==> config.mk <==
export PLATFORM = ihp-sg13g2
export DESIGN_NAME = serial_borrow_subtractor
export DESIGN_NICKNAME = d
export VERILOG_FILES = /design/src/rtl/serial_borrow_subtractor.sv
export SDC_FILE = /design/constraint.sdc
export NUM_CORES = 1
export LEC_CHECK = 0
export BUFFER_PORTS_ARGS = -buffer_cell sg13g2_buf_2
export CORE_MARGIN = 35
export CORE_UTILIZATION = 50
export CTS_CLUSTER_DIAMETER = 50
export DETAILED_ROUTE_END_ITERATION = 8
export GPL_ROUTABILITY_DRIVEN = 0
export HOLD_SLACK_MARGIN = 0.08
export PLACE_DENSITY = 0.76
export SLEW_MARGIN = 40
export SYNTH_ARGS = -nofsm -noshare
export SYNTH_HDL_FRONTEND = slang
export SYNTH_SLANG_ARGS = --single-unit
==> constraint.sdc <==
create_clock -name clk -period 2.4 [get_ports clk]
set_input_delay 0.36 -clock clk [delete_from_list [all_inputs] [get_ports clk]]
set_output_delay 0.36 -clock clk [all_outputs]
set_load 0.1 [all_outputs]
==> src/rtl/serial_borrow_subtractor.sv <==
// Multi-cycle subtractor: X - Y - B0, DIGIT bits per clock with borrow lookahead inside each
// slice and a registered borrow between slices. Optional macro SUB_BACK_TO_BACK_EN.
module serial_borrow_subtractor #(
  parameter int unsigned WIDTH = 8,
  parameter int unsigned DIGIT = 2
) (
  input  logic             clk,
  input  logic             rst,
  input  logic             in_valid,
  output logic             in_ready,
  input  logic [WIDTH-1:0] X,
  input  logic [WIDTH-1:0] Y,
  input  logic             B0,
  output logic             out_valid,
  input  logic             out_ready,
  output logic [WIDTH-1:0] diff,
  output logic             borrow_out,
  output logic             overflow
);

  localparam int unsigned N    = WIDTH / DIGIT;
  localparam int unsigned CntW = (N > 1) ? $clog2(N) : 1;

  typedef enum logic [1:0] {StIdle, StRun, StDone} state_e;

  state_e            state_q, state_d;
  logic [WIDTH-1:0]  x_q, x_d;
  logic [WIDTH-1:0]  y_q, y_d;
  logic [WIDTH-1:0]  acc_q, acc_d;
  logic [WIDTH-1:0]  diff_q, diff_d;
  logic              b_q, b_d;
  logic              bout_q, bout_d;
  logic              ovf_q, ovf_d;
  logic [CntW-1:0]   cnt_q, cnt_d;

  logic [DIGIT-1:0]  sx, sy, g, p, sd;
  logic [DIGIT:0]    c;
  logic              prod;
  logic [WIDTH-1:0]  acc_shift;

  // Slice borrows in lookahead form: c[i+1] = g[i] | p[i]g[i-1] | ... | p[i..0]b.
  always_comb begin
    sx   = x_q[DIGIT-1:0];
    sy   = y_q[DIGIT-1:0];
    g    = ~sx & sy;
    p    = ~(sx ^ sy);
    c    = '0;
    prod = 1'b0;
    c[0] = b_q;
    for (int i = 0; i < DIGIT; i++) begin
      c[i+1] = g[i];
      prod   = p[i];
      for (int j = i - 1; j >= 0; j--) begin
        c[i+1] = c[i+1] | (prod & g[j]);
        prod   = prod & p[j];
      end
      c[i+1] = c[i+1] | (prod & b_q);
    end
    sd = sx ^ sy ^ c[DIGIT-1:0];
  end

`ifdef SUB_BACK_TO_BACK_EN
  assign in_ready = ~rst & ((state_q == StIdle) | ((state_q == StDone) & out_ready));
`else
  assign in_ready = ~rst & (state_q == StIdle);
`endif

  always_comb begin
    state_d   = state_q;
    x_d       = x_q;
    y_d       = y_q;
    acc_d     = acc_q;
    diff_d    = diff_q;
    b_d       = b_q;
    bout_d    = bout_q;
    ovf_d     = ovf_q;
    cnt_d     = cnt_q;
    acc_shift = acc_q >> DIGIT;
    acc_shift[WIDTH-1 -: DIGIT] = sd;

    unique case (state_q)
      StIdle: begin
        if (in_valid && in_ready) begin
          x_d     = X;
          y_d     = Y;
          b_d     = B0;
          cnt_d   = '0;
          state_d = StRun;
        end
      end
      StRun: begin
        x_d   = x_q >> DIGIT;
        y_d   = y_q >> DIGIT;
        acc_d = acc_shift;
        b_d   = c[DIGIT];
        cnt_d = cnt_q + 1'b1;
        if (cnt_q == CntW'(N - 1)) begin
          diff_d  = acc_shift;
          bout_d  = c[DIGIT];
          ovf_d   = c[DIGIT] ^ c[DIGIT-1];
          state_d = StDone;
        end
      end
      StDone: begin
        if (out_ready) begin
`ifdef SUB_BACK_TO_BACK_EN
          if (in_valid) begin
            x_d     = X;
            y_d     = Y;
            b_d     = B0;
            cnt_d   = '0;
            state_d = StRun;
          end else begin
            state_d = StIdle;
          end
`else
          state_d = StIdle;
`endif
        end
      end
      default: state_d = StIdle;
    endcase
  end

  always_ff @(posedge clk or posedge rst) begin
    if (rst) begin
      state_q <= StIdle;
      x_q     <= '0;
      y_q     <= '0;
      acc_q   <= '0;
      diff_q  <= '0;
      b_q     <= 1'b0;
      bout_q  <= 1'b0;
      ovf_q   <= 1'b0;
      cnt_q   <= '0;
    end else begin
      state_q <= state_d;
      x_q     <= x_d;
      y_q     <= y_d;
      acc_q   <= acc_d;
      diff_q  <= diff_d;
      b_q     <= b_d;
      bout_q  <= bout_d;
      ovf_q   <= ovf_d;
      cnt_q   <= cnt_d;
    end
  end

  assign out_valid  = (state_q == StDone);
  assign diff       = diff_q;
  assign borrow_out = bout_q;
  assign overflow   = ovf_q;

endmodule

==> ihp-sg13g2_excerpts/config.mk <==
# From ihp-sg13g2/config.mk (excerpt)
# A value set with ?= is a default, which the design's own settings replace.
export DONT_USE_CELLS += \
sg13g2_lgcp_1 \
sg13g2_sighold \
sg13g2_slgcp_1 \
sg13g2_dfrbp_2
export IO_PLACER_V ?= Metal2
export IO_PLACER_H ?= Metal3
export CORE_MARGIN ?= 17.5
export PLACE_DENSITY ?= 0.65
export MIN_ROUTING_LAYER    ?= Metal2
export MAX_ROUTING_LAYER    ?= Metal5
==> ihp-sg13g2_excerpts/tech.lef <==
# From ihp-sg13g2/lef/sg13g2_tech.lef (excerpt)
LAYER Metal1
  TYPE ROUTING ;
  DIRECTION HORIZONTAL ;
  PITCH 0.42 ;
  WIDTH 0.16 ;
END Metal1
LAYER Metal2
  TYPE ROUTING ;
  DIRECTION VERTICAL ;
  PITCH 0.48 ;
  WIDTH 0.20 ;
END Metal2
LAYER Metal3
  TYPE ROUTING ;
  DIRECTION HORIZONTAL ;
  PITCH 0.42 ;
  WIDTH 0.20 ;
END Metal3
LAYER Metal4
  TYPE ROUTING ;
  DIRECTION VERTICAL ;
  PITCH 0.48 ;
  WIDTH 0.20 ;
END Metal4
LAYER Metal5
  TYPE ROUTING ;
  DIRECTION HORIZONTAL ;
  PITCH 0.42 ;
  WIDTH 0.20 ;
END Metal5
# From ihp-sg13g2/lef/sg13g2_stdcell.lef (excerpt)
SITE CoreSite
  CLASS CORE ;
  SIZE 0.48 BY 3.78 ;
END CoreSite
==> ihp-sg13g2_excerpts/setRC.tcl <==
# From ihp-sg13g2/setRC.tcl (excerpt)
# kohm/um and pF/um, for estimates until the routed wires are extracted.
set_layer_rc -layer Metal2 -resistance 2.53519E-03 -capacitance 1.69121E-04
set_layer_rc -layer Metal3 -resistance 1.54329E-03 -capacitance 1.82832E-04
set_layer_rc -layer Metal4 -resistance 6.31424E-04 -capacitance 1.66454E-04
set_layer_rc -layer Metal5 -resistance 6.84051E-04 -capacitance 8.57431E-05
set_wire_rc -signal -resistance 2.07259E-03 -capacitance 1.73072E-04
set_wire_rc -clock -resistance 2.48603E-03 -capacitance 1.44812E-04
==> ihp-sg13g2_excerpts/cells.lib <==
/* Excerpt of the cell library that the flow read, with its values unchanged. It holds, for a
   selection of cell families, the type with the most total area after synthesis of the first run.
   Some cells of the worst setup path after layout of the first run are included. Delay tables are
   given for some arcs of that path. Further tables are examples, with their first few index points
   only. Everything else is left out. */
/* ihp-sg13g2/lib/sg13g2_stdcell_typ_1p20V_25C.lib */
library (sg13g2_stdcell_typ_1p20V_25C) {
  delay_model : table_lookup;
  capacitive_load_unit (1,pf);
  leakage_power_unit : "1pW";
  time_unit : "1ns";
  voltage_unit : "1V";
  nom_temperature : 25;
  nom_voltage : 1.2;
  operating_conditions (sg13g2_stdcell_typ_1p20V_25C) {
    process : 1;
    temperature : 25;
    voltage : 1.2;
  }
  power_lut_template (POWER_7x7ds1) {
    variable_1 : input_transition_time;
    variable_2 : total_output_net_capacitance;
  }
  lu_table_template (TIMING_DELAY_7x7ds1) {
    variable_1 : input_net_transition;
    variable_2 : total_output_net_capacitance;
  }
  power_lut_template (passive_POWER_7x1ds1) {
    variable_1 : input_transition_time;
  }
  cell (sg13g2_a21oi_1) {
    area : 9.072;
    cell_leakage_power : 114.477;
    pin (Y) {
      direction : "output";
      function : "!((A1*A2)+B1)";
    }
    pin (A1) {
      direction : "input";
      capacitance : 0.00301392;
    }
    pin (A2) {
      direction : "input";
      capacitance : 0.00304949;
    }
    pin (B1) {
      direction : "input";
      capacitance : 0.00287829;
    }
  }
  cell (sg13g2_and2_1) {
    area : 9.072;
    cell_leakage_power : 137.61;
    pin (X) {
      direction : "output";
      function : "(A*B)";
    }
    pin (A) {
      direction : "input";
      capacitance : 0.00254256;
    }
    pin (B) {
      direction : "input";
      capacitance : 0.00253612;
    }
  }
  cell (sg13g2_buf_1) {
    area : 7.2576;
    pin (X) {
      direction : "output";
      function : "A";
      timing () {
        related_pin : "A";
        timing_sense : positive_unate;
        timing_type : combinational;
        cell_fall (TIMING_DELAY_7x7ds1) {
          index_1 ("0.0186, 0.0966, 0.174, 0.3294, 0.6408, 1.263, 2.5074");
          index_2 ("0.001, 0.0234, 0.039, 0.0648, 0.108, 0.18, 0.3");
          values ( \
            "0.0526983, 0.107891, 0.142774, 0.200168, 0.296146, 0.455843, 0.722237", \
            "0.0854813, 0.142136, 0.177085, 0.234525, 0.330515, 0.491617, 0.756459", \
            "0.105421, 0.163464, 0.198522, 0.256115, 0.352066, 0.511884, 0.778005", \
            "0.132725, 0.194589, 0.229552, 0.287209, 0.383192, 0.54323, 0.809102", \
            "0.16867, 0.237272, 0.27227, 0.32979, 0.425438, 0.585066, 0.851331", \
            "0.212305, 0.292907, 0.329177, 0.387075, 0.482603, 0.641712, 0.908017", \
            "0.262584, 0.362418, 0.402889, 0.463657, 0.559591, 0.719389, 0.985341" \
          );
        }
      }
    }
    pin (A) {
      direction : "input";
      capacitance : 0.00226339;
    }
  }
  cell (sg13g2_dfrbpq_1) {
    area : 48.9888;
    cell_leakage_power : 510.516;
    pin (Q) {
      direction : "output";
      function : "IQ";
      timing () {
        related_pin : "CLK";
        timing_sense : non_unate;
        timing_type : rising_edge;
        cell_fall (TIMING_DELAY_7x7ds1) {
          index_1 ("0.0186, 0.0966, 0.174, 0.3294, 0.6408, 1.263, 2.5074");
          index_2 ("0.001, 0.0234, 0.039, 0.0648, 0.108, 0.18, 0.3");
          values ( \
            "0.154285, 0.209118, 0.243731, 0.300859, 0.396453, 0.555453, 0.820278", \
            "0.191894, 0.246853, 0.281603, 0.338701, 0.434144, 0.593605, 0.857955", \
            "0.217177, 0.272107, 0.306819, 0.363899, 0.459339, 0.618299, 0.883161", \
            "0.253708, 0.308658, 0.343414, 0.400468, 0.495945, 0.654813, 0.919667", \
            "0.304544, 0.359502, 0.394272, 0.451322, 0.546755, 0.705678, 0.97054", \
            "0.373717, 0.428682, 0.463415, 0.520528, 0.615938, 0.774976, 1.03977", \
            "0.460282, 0.51517, 0.549932, 0.607023, 0.702482, 0.861511, 1.12629" \
          );
        }
      }
    }
    pin (CLK) {
      direction : "input";
      capacitance : 0.00276968;
      internal_power () {
        rise_power (passive_POWER_7x1ds1) {
          index_1 ("0.0186, 0.0966");
          values ( \
            "0.0110468, 0.0106605" \
          );
        }
      }
    }
    pin (D) {
      direction : "input";
      capacitance : 0.00141962;
    }
    pin (RESET_B) {
      direction : "input";
      capacitance : 0.00508666;
    }
    ff (IQ,IQN) {
      clear : "RESET_B'";
      clocked_on : "CLK";
      next_state : "D";
    }
  }
  cell (sg13g2_mux2_1) {
    area : 18.144;
    cell_leakage_power : 246.339;
    pin (X) {
      direction : "output";
      function : "(!S*A0)+(S*A1)";
      internal_power () {
        related_pin : "S";
        rise_power (POWER_7x7ds1) {
          index_1 ("0.0186, 0.0966, 0.174");
          index_2 ("0.001, 0.0234");
          values ( \
            "0.00907677, 0.00945737", \
            "0.00898543, 0.00934673", \
            "0.00895423, 0.00924473" \
          );
        }
      }
    }
    pin (A0) {
      direction : "input";
      capacitance : 0.00278055;
    }
    pin (A1) {
      direction : "input";
      capacitance : 0.00288461;
    }
    pin (S) {
      direction : "input";
      capacitance : 0.00505031;
    }
  }
  cell (sg13g2_nor3_1) {
    area : 9.072;
    pin (Y) {
      direction : "output";
      function : "!(A+B+C)";
      timing () {
        related_pin : "A";
        timing_sense : negative_unate;
        timing_type : combinational;
        cell_rise (TIMING_DELAY_7x7ds1) {
          index_1 ("0.0186, 0.0966, 0.174, 0.3294, 0.6408, 1.263, 2.5074");
          index_2 ("0.001, 0.0234, 0.039, 0.0648, 0.108, 0.18, 0.3");
          values ( \
            "0.0767666, 0.275602, 0.412142, 0.637529, 1.01487, 1.64369, 2.69153", \
            "0.10234, 0.302984, 0.439952, 0.666129, 1.04405, 1.67329, 2.72087", \
            "0.117871, 0.324683, 0.461865, 0.68812, 1.06613, 1.6956, 2.74491", \
            "0.138629, 0.36402, 0.503558, 0.730314, 1.10864, 1.73853, 2.78774", \
            "0.162883, 0.429912, 0.579687, 0.813857, 1.19485, 1.82446, 2.87327", \
            "0.189889, 0.530382, 0.701577, 0.958264, 1.3575, 1.99605, 3.04455", \
            "0.23146, 0.67351, 0.885641, 1.18532, 1.63072, 2.31122, 3.38852" \
          );
        }
      }
    }
    pin (A) {
      direction : "input";
      capacitance : 0.00301098;
    }
    pin (B) {
      direction : "input";
      capacitance : 0.00302226;
    }
    pin (C) {
      direction : "input";
      capacitance : 0.00289876;
    }
  }
  cell (sg13g2_o21ai_1) {
    area : 9.072;
    cell_leakage_power : 126.64;
    pin (Y) {
      direction : "output";
      function : "!((A1+A2)*B1)";
    }
    pin (A1) {
      direction : "input";
      capacitance : 0.00337155;
    }
    pin (A2) {
      direction : "input";
      capacitance : 0.0033406;
    }
    pin (B1) {
      direction : "input";
      capacitance : 0.00320963;
    }
  }
}
# Yosys cells after proc, flatten, opt, wreduce, memory -nomap -nowiden
# Cells that the tools add are included.
dict set report totals {
  register_bits 39
  inputBits 21
  out_inout_bits 12
  wordCells 49
}
dict set report op_classes {
  addsub 1
  n_eq_ne 6
  mux 12
  n_bitwise 15
  n_reduce_logical 6
}
# op n
set ops {}
lappend ops {{one-hot mux 8 bit (2 select lines)} 2}
lappend ops {{2-to-1 mux 8 bit} 2}
lappend ops {{2-to-1 mux 2 bit} 4}
lappend ops {{one-hot mux 2 bit (3 select lines)} 1}
lappend ops {{bitwise AND 1 bit} 5}
lappend ops {{== test 2 bit (second input constant)} 2}
lappend ops {{inequality test 2 x 1 -> 1 bit (second input constant)} 2}
lappend ops {{inverter 2 bit} 2}
lappend ops {{one-hot mux 2 bit (2 select lines)} 1}
lappend ops {{AND reduction 2 bit} 2}
lappend ops {{bitwise XOR 2 bit} 2}
lappend ops {{OR 1 bit} 3}
lappend ops {{AND reduction 3 bit} 1}
lappend ops {{adder 2 x 1 -> 2 bit (second input constant)} 1}
lappend ops {{bitwise AND 2 bit} 1}
lappend ops {{== test 2 x 1 -> 1 bit (second input constant)} 1}
lappend ops {{logical NOT 2 bit} 1}
lappend ops {{inequality test 2 bit (second input constant)} 1}
lappend ops {{one-hot mux 1 bit (2 select lines)} 1}
lappend ops {{nonzero test 2 bit} 1}
lappend ops {{logical AND 1 bit} 1}
lappend ops {{2-to-1 mux 1 bit} 1}
lappend ops {{inverter 1 bit} 1}
lappend ops {{bitwise XOR 1 bit} 1}

# Longest topological paths before layout
# Gate-level depths: netlist of the first run.
dict set report logic_depth {
  word_depth 6
  mapped_depth 7
  depth_no_buf 4
}

# Worst setup path after synthesis of the first run
# No wires, ideal clock.
dict set report synth_timing {
  kind {in2out}
  from {input port rst}
  to {output port in_ready}
  t_arrival_ps 1278
  setup_slack_ps 762
  path_stages 1
  path_buffers 0
  cell_sequence {nor3_1}
}
dict set report synth_between {
  elab_chain_len 2
}
# item line_no
set synth_rtl {}
lappend synth_rtl {{from (decl)} 8} ;# input logic rst,
lappend synth_rtl {{inverter 1 bit} 65} ;# assign in_ready = ~rst & (state_q == StIdle);
lappend synth_rtl {{bitwise AND 1 bit} 65}
lappend synth_rtl {{to (decl)} 10} ;# output logic in_ready,
# Every way passes these cells.

# Final worst setup path of the first run
dict set report layout_timing {
  from {register state_q[1]}
  to {output port in_ready}
}
dict set report layout_between {
  elab_chain_len 2
}
# item line_no
set layout_rtl {}
lappend layout_rtl {{from (decl)} 26} ;# state_e state_q, state_d;
lappend layout_rtl {{from (signal assigned)} 127} ;# state_q <= StIdle;
lappend layout_rtl {{from (signal assigned)} 137} ;# state_q <= state_d;
lappend layout_rtl {{logical NOT 2 bit} 65}
lappend layout_rtl {{bitwise AND 1 bit} 65}
# Every way passes these cells.

# Cells and area after synthesis of the first run, for the excerpt's cell types
# lib_cell n area_um2
set synth_cell_usage {}
lappend synth_cell_usage {dfrbpq_1 37 1812.6}
lappend synth_cell_usage {mux2_1 15 272.2}
lappend synth_cell_usage {a21oi_1 18 163.3}
lappend synth_cell_usage {o21ai_1 17 154.2}
lappend synth_cell_usage {and2_1 13 117.9}
lappend synth_cell_usage {nor3_1 3 27.2}
lappend synth_cell_usage {{other types (15)} 59 546.0}
lappend synth_cell_usage {{all cells} 162 3093.4}

# Cell delays on the worst setup path of the routed design of the first run
# With extracted wires. A load is pins plus wire; the timer also models wire resistance, so a delay can differ from the table's value at that load.
dict set report layout_path_start {
  kind {reg2out}
  launch_clock_arrival_ns 0.2207
}
# lib_cell pins edges input_wire_delay_ns input_slew_ns fanout load_cap_pF cell_delay_ns out_arrival_ns
set layout_arcs {}
lappend layout_arcs {dfrbpq_1 {CLK to Q} {rise to fall} 0.0000 0.0393 6 0.0251 0.2227 0.4434}
lappend layout_arcs {buf_1 {A to X} {fall to fall} 0.0004 0.0829 6 0.0254 0.1404 0.5842}
lappend layout_arcs {nor3_1 {A to Y} {fall to rise} 0.0004 0.0850 1 0.0058 0.1415 0.7260}
lappend layout_arcs {buf_2 {A to X} {rise to rise} 0.0001 0.1124 1 0.1072 0.2525 0.9786}
dict set report layout_capture {
  t_arrival_ns 0.9813
  t_required_ns 2.0400
  setup_slack_ns 1.0587
}

==> results of run 1 <==
==> flip-flops by register name (all words and copies together), names as in the netlist <==
register / flops
acc_q: 6
b_q: 1
borrow_out: 1
cnt_q: 2
diff: 8
overflow: 1
state_q: 2
x_q: 8
y_q: 8
==> logic make-up (layout without fill, tap and decap cells) <==
| logic type | count (synthesis) | in the layout | share of synthesized area (%) |
|---|---|---|---|
| xor+xnor | 2 | 2 | 0.938 |
| flops | 37 | 37 | 58.6 |
| simple gates | 52 | 52 | 14.6 |
| compound gates | 40 | 40 | 12.1 |
| mux | 15 | 15 | 8.80 |
| buf+inv | 16 | 66 | 4.99 |
==> where the power goes <==
group | internal [mW] | total [mW] | switching [mW]
Clock | 0.141 | 0.278 | 0.137
Sequential | 1.23 | 1.34 | 0.110
Combinational | 0.362 | 1.01 | 0.646
==> per-layer routing <==
layer,part of all wire (%),vias up,GRT usage (%)
Metal5,0,-,0
Metal4,1.9,0,0
Metal3,44,25,5.80
Metal2,54,581,8.71
Metal1,-,678,-
==> worst max-delay path by stage <==
stage	startpoint	endpoint	slack (ns)	cells past startpoint
global placement	rst	x_q[3]	1.08	7
finish	state_q[1]	in_ready	1.06	3
CTS	state_q[1]	in_ready	1.05	3
floorplan	rst	in_ready	0.76	1
detailed placement	rst	y_q[4]	1.0	7
global route	state_q[1]	in_ready	0.95	3
==> metrics by stage <==
stage / utilization (%) / worst slack (ns) / hold WS, ns / instances / area, um2
5_1_grt: 59.6 / 0.948 / 0.299 / 212 / 3530
4_1_cts: 59.6 / 1.05 / 0.286 / 212 / 3530
6_report: 59.6 / 1.06 / 0.288 / 212 / 3530
3_5_place_dp: 57.1 / 0.996 / 0.275 / 200 / 3380
2_1_floorplan: - / 0.762 / 0.262 / 162 / 3090
3_3_place_gp: 57.1 / 1.08 / 0.271 / 200 / 3380
==> critical path, stage by stage (launching register included) <==
cell and delay [ns]:
dfrbpq_1 0.22, buf_1 0.14, nor3_1 0.14, buf_2 0.25
==> cell usage in the layout, fill, tap and decap left out, drive strengths merged <==
cell	instances
o21ai	17
dfrbpq	37
inv	10
nor2b	7
buf	56
xnor2	2
nor3	3
mux2	15
nor2	4
and2	13
a22oi	4
a21o	1
nand2	14
and3	1
nand2b	8
nand3	1
a21oi	18
or4	1
==> final cells by class <==
| class | instances | area share, % |
|---|---|---|
| Multi-Input combinational cell | 109 | 32.0 |
| Inverter | 7 | 1.08 |
| Clock inverter | 3 | 0.463 |
| Clock buffer | 9 | 3.71 |
| Sequential cell | 37 | 51.4 |
| Timing Repair Buffer | 47 | 11.4 |
==> impl_metrics.yaml, run 1 <==
synthesis:
  ys_types: 21
  yosys.area.top_type: "dfrbpq_1"
  synth.top_cells.by_count: "dfrbpq_1, a21oi_1, o21ai_1"
  ys_seq_area_share_pct: 58.6
  synth.area.top_cells: "dfrbpq_1, mux2_1, a21oi_1, o21ai_1, and2_1"
  ys.flop_type: "dfrbpq_1"
  ys_seq_elements: 37
  syn_area_um2: 3090
  synth_top_area_share_pct: 58.6
  avgSynthCellArea_um2: 19.1
  yosysMostFrequentCell: "dfrbpq_1"
  syn_nets: 183
  yosysWarnings: 1
  synthCells: 162
global_routing:
  grt_pass1_vias: 1283
  antenna_found_initial: 0
  grt_max_degree: 9
  grt_pass1_wl_um: 8530
  grt_use_total_pct: 3.55
  grt-ovfl-total: 0
clock_tree:
  cts_tree: "built"
  clock_latency_ns: 0.22
  clockBufferDepth: 2
  numCtsBuffers: 9
  cts_setup_buffers: 0
  cts_sinks: 37
  htreeDepth: 3
  cts_root_buffer: "buf_4"
  clk_pin_slew_ns: 0.04
  cts_hold_buffers: 0
  post_cts_resized: 0
setup_path:
  r2r-end: "y_q[4]"
  reg2reg_depth: 7
  cp_max_fo: 6
  r2r_slack_ns: 1.16
  path_class: "register to output pin"
  start_kind: "register"
  crit_path_end_kind: "output pin"
  worst-endpoint-required_ns: 2.04
  cp_data_arrival_time_ns: 0.98
  r2r_start: "state_q[0]"
floorplanning:
  start_util_pct: 52.3
  row_count: 20
  io_pins: 33
  die_y_um: 149
  core_area_um2: 5910
  die-area_um2: 22100
  dieWidth_um: 149
  taps: 0
worst_hold_path:
  hold_start: "y_q[5]"
  min_to: "y_q[5]"
  hold_class: "register to register"
  min_path_cells: 2
layout:
  final.fill_count: 302
  drive_above_1_share_pct: 20.8
  area_growth_pct: 14.0
  multi_input_area_um2: 1130
  diodes: 0
  finalNetCount: 232
  final-seq-area_um2: 1810
sta:
  drv_fanout: 0
  fmax_mhz: 746
  maxSlewViolCount: 0
  fin_skew_ns: 0.00693
  setup_viol: 0
  fin_setup_tns_ns: 0
  slew_headroom_pct: 90.8
  rsz0062_at_grt: "no"
  worstMarginPinSlew_ns: 0.230
  fin_crit_ns: 1.34
  final-hold-violation-count: 0
  period_share_pct: 55.9
detailed_routing:
  drt_first_pass_iters: 4
  ant_nets: 0
  metal2_length_um: 3040
  drt_iter0_markers: 87
  via_per_inst: 6.06
  remaining_drc_errors: 0
  wl_metal4_um: 106
  routed_wl_um: 5630
  wl_per_cell_um: 26.6
  wl_metal3_um: 2480
  vias: 1284
job:
  drv_cap: 0
placed_design:
  dp_hpwl_um: 4530
  port_buffers: 32
pwr:
  peakVddDrop_uv: 5760
  cellPowerDensity_nw_per_um2: 745
  leakage_nw: 171
  p_total_mw: 2.63
run_status:
  status: "complete, no violations"
(Power assumes the default switching activity.)
==> run 2: changes to the inputs <==
--- a/config.mk
+++ b/config.mk
@@ -5,6 +5,7 @@
 export SDC_FILE = /design/constraint.sdc
 export NUM_CORES = 1
 export LEC_CHECK = 0
+export ABC_AREA = 1
 export BUFFER_PORTS_ARGS = -buffer_cell sg13g2_buf_2
 export CORE_MARGIN = 35
 export CORE_UTILIZATION = 50
@@ -12,7 +13,7 @@
 export DETAILED_ROUTE_END_ITERATION = 8
 export GPL_ROUTABILITY_DRIVEN = 0
 export HOLD_SLACK_MARGIN = 0.08
-export PLACE_DENSITY = 0.76
+export PLACE_DENSITY = 0.77
 export SLEW_MARGIN = 40
 export SYNTH_ARGS = -nofsm -noshare
 export SYNTH_HDL_FRONTEND = slang
==> constraint.sdc (replaced) <==
create_clock -name clk -period 1.32 [get_ports clk]
set_input_delay 0.198 -clock clk [delete_from_list [all_inputs] [get_ports clk]]
set_output_delay 0.198 -clock clk [all_outputs]
set_load 0.1 [all_outputs]
==> impl_metrics.yaml, run 2 <==
run_status:
  status: "complete, no violations"
clock_tree:
  cts_sinks: 37
  cts_setup_buffers: 0
  numCtsBuffers: 9
  clock_latency_ns: 0.22
  cts_tree: "built"
  clk_pin_slew_ns: 0.04
  post_cts_resized: 0
  cts_root_buffer: "buf_4"
  cts_hold_buffers: 0
  clockBufferDepth: 2
  htreeDepth: 3
sta:
  fin_skew_ns: 0.00395
  slew_headroom_pct: 91.2
  maxSlewViolCount: 0
  fmax_mhz: 903
  fin_crit_ns: 1.11
  final-hold-violation-count: 0
  drv_fanout: 0
  period_share_pct: 83.9
  setup_viol: 0
  worstMarginPinSlew_ns: 0.221
  rsz0062_at_grt: "no"
  fin_setup_tns_ns: 0
global_routing:
  grt_pass1_wl_um: 8290
  grt_pass1_vias: 1365
  grt-ovfl-total: 0
  grt_max_degree: 9
  grt_use_total_pct: 3.42
  antenna_found_initial: 0
synthesis:
  synth.top_cells.by_count: "dfrbpq_1, o21ai_1, nand2_1"
  yosysMostFrequentCell: "dfrbpq_1"
  synthCells: 191
  ys.flop_type: "dfrbpq_1"
  ys_types: 19
  syn_area_um2: 3060
  syn_nets: 212
  synth.area.top_cells: "dfrbpq_1, o21ai_1, nand2_1, inv_1, a21oi_1"
  ys_seq_area_share_pct: 59.2
  yosys.area.top_type: "dfrbpq_1"
  yosysWarnings: 1
  synth_top_area_share_pct: 59.2
  ys_seq_elements: 37
  avgSynthCellArea_um2: 16.0
setup_path:
  cp_data_arrival_time_ns: 1.21
  crit_path_end_kind: "register"
  cp_max_fo: 8
  path_class: "register to register"
  start_kind: "register"
  worst-endpoint-required_ns: 1.42
  r2r_slack_ns: 0.21
floorplanning:
  die_y_um: 148
  row_count: 19
  taps: 0
  start_util_pct: 54.8
  die-area_um2: 22000
  core_area_um2: 5580
  dieWidth_um: 148
  io_pins: 33
detailed_routing:
  ant_nets: 0
  via_per_inst: 5.23
  remaining_drc_errors: 0
  wl_per_cell_um: 21.4
  drt_iter0_markers: 48
  drt_first_pass_iters: 4
  vias: 1293
  routed_wl_um: 5290
placed_design:
  place_area_um2: 3450
  dp.cells: 235
  dp_hpwl_um: 4290
  port_buffers: 32
layout:
  diodes: 0
  multi_input_area_um2: 1040
  final.fill_count: 301
  mostFrequentLayoutCell: "dfrbpq_1"
  final_util_pct: 64.4
  finalInstanceArea_um2: 3590
  finalNetCount: 267
  area_growth_pct: 17.4
  drive_above_1_share_pct: 19.4
  final-seq-area_um2: 1810
  mostFrequentLayoutCells: "dfrbpq_1, o21ai_1, nand2_1"
  fin_cells: 247
worst_hold_path:
  hold_class: "input port to register"
pwr:
  peakVddDrop_uv: 13400
  cellPowerDensity_nw_per_um2: 1350
  leakage_nw: 141
job:
  drv_cap: 0
run 2: cell count changes in the layout (fill, tap and decap cells not counted), sizes merged, moves of 5 or more:
cell / delta
nand2: +21
inv: +19
o21ai: +19
mux2: -14
and2: -13
nor2: +12
a21oi: -5
run 2: final timing paths:
path / from / end / depth (start not counted)
hold reg to reg: y_q[4] / y_q[4] / 2
setup reg to reg: state_q[0] / diff[5] / 7
max in group asynchronous: rst / y_q[3] / 5
hold / removal: X[6] / x_q[6] / 3
min in group asynchronous: rst / x_q[7] / 3
setup / recovery: state_q[0] / diff[5] / 7
run 2: metal layers:
layer	global-route usage [%]	vias to the layer above	routed length, um	share of wire, %
Metal2	7.95	540	2920	55
Metal4	0	0	4	0.076
Metal5	0	-	0	0
Metal1	-	751	-	-
Metal3	5.91	2	2370	45
run 2: power by group:
group | switching [mW] | internal, mW | total [mW]
clock | 0.249 | 0.256 | 0.506
combinational | 1.34 | 0.591 | 1.93
sequential | 0.157 | 2.27 | 2.43
run 2: cell families (layout without fill, tap and decap cells):
family / Yosys count / in the layout / synth area share (%)
XOR/XNOR: 2 / 2 / 0.948
flip-flops: 37 / 37 / 59.2
multiplexers: 1 / 1 / 0.593
buffers and inverters: 33 / 89 / 6.94
AND/OR/NAND/NOR: 69 / 69 / 17.8
AO/OA/AOI/OAI: 49 / 49 / 14.5
run 2: layout make-up:
type	count	share of cell area, %
multi-input cells	121	29.0
clock buffers	9	3.63
inverters	26	4.04
repair buffers	51	12.4
flip-flops and latches	37	50.4
clock inverters	3	0.454
run 2: through the flow:
stage / hold WS (ns) / setup slack, ns / total power [mW]
after floorplan: 0.265 / 0.110 / 3.92
after global placement: 0.275 / 0.243 / 4.36
after detailed placement: 0.278 / 0.220 / 4.40
after CTS: 0.141 / 0.203 / 4.91
after global routing: 0.145 / 0.0851 / 5.15
final: 0.148 / 0.213 / 4.87
run 2: worst max-delay path, cell delays in order, from the launching register on:
cell	delay [ns]
dfrbpq_1	0.21
inv_2	0.05
nor2_2	0.12
inv_1	0.08
nor3_2	0.19
buf_1	0.20
nor2_1	0.07
a21oi_1	0.06
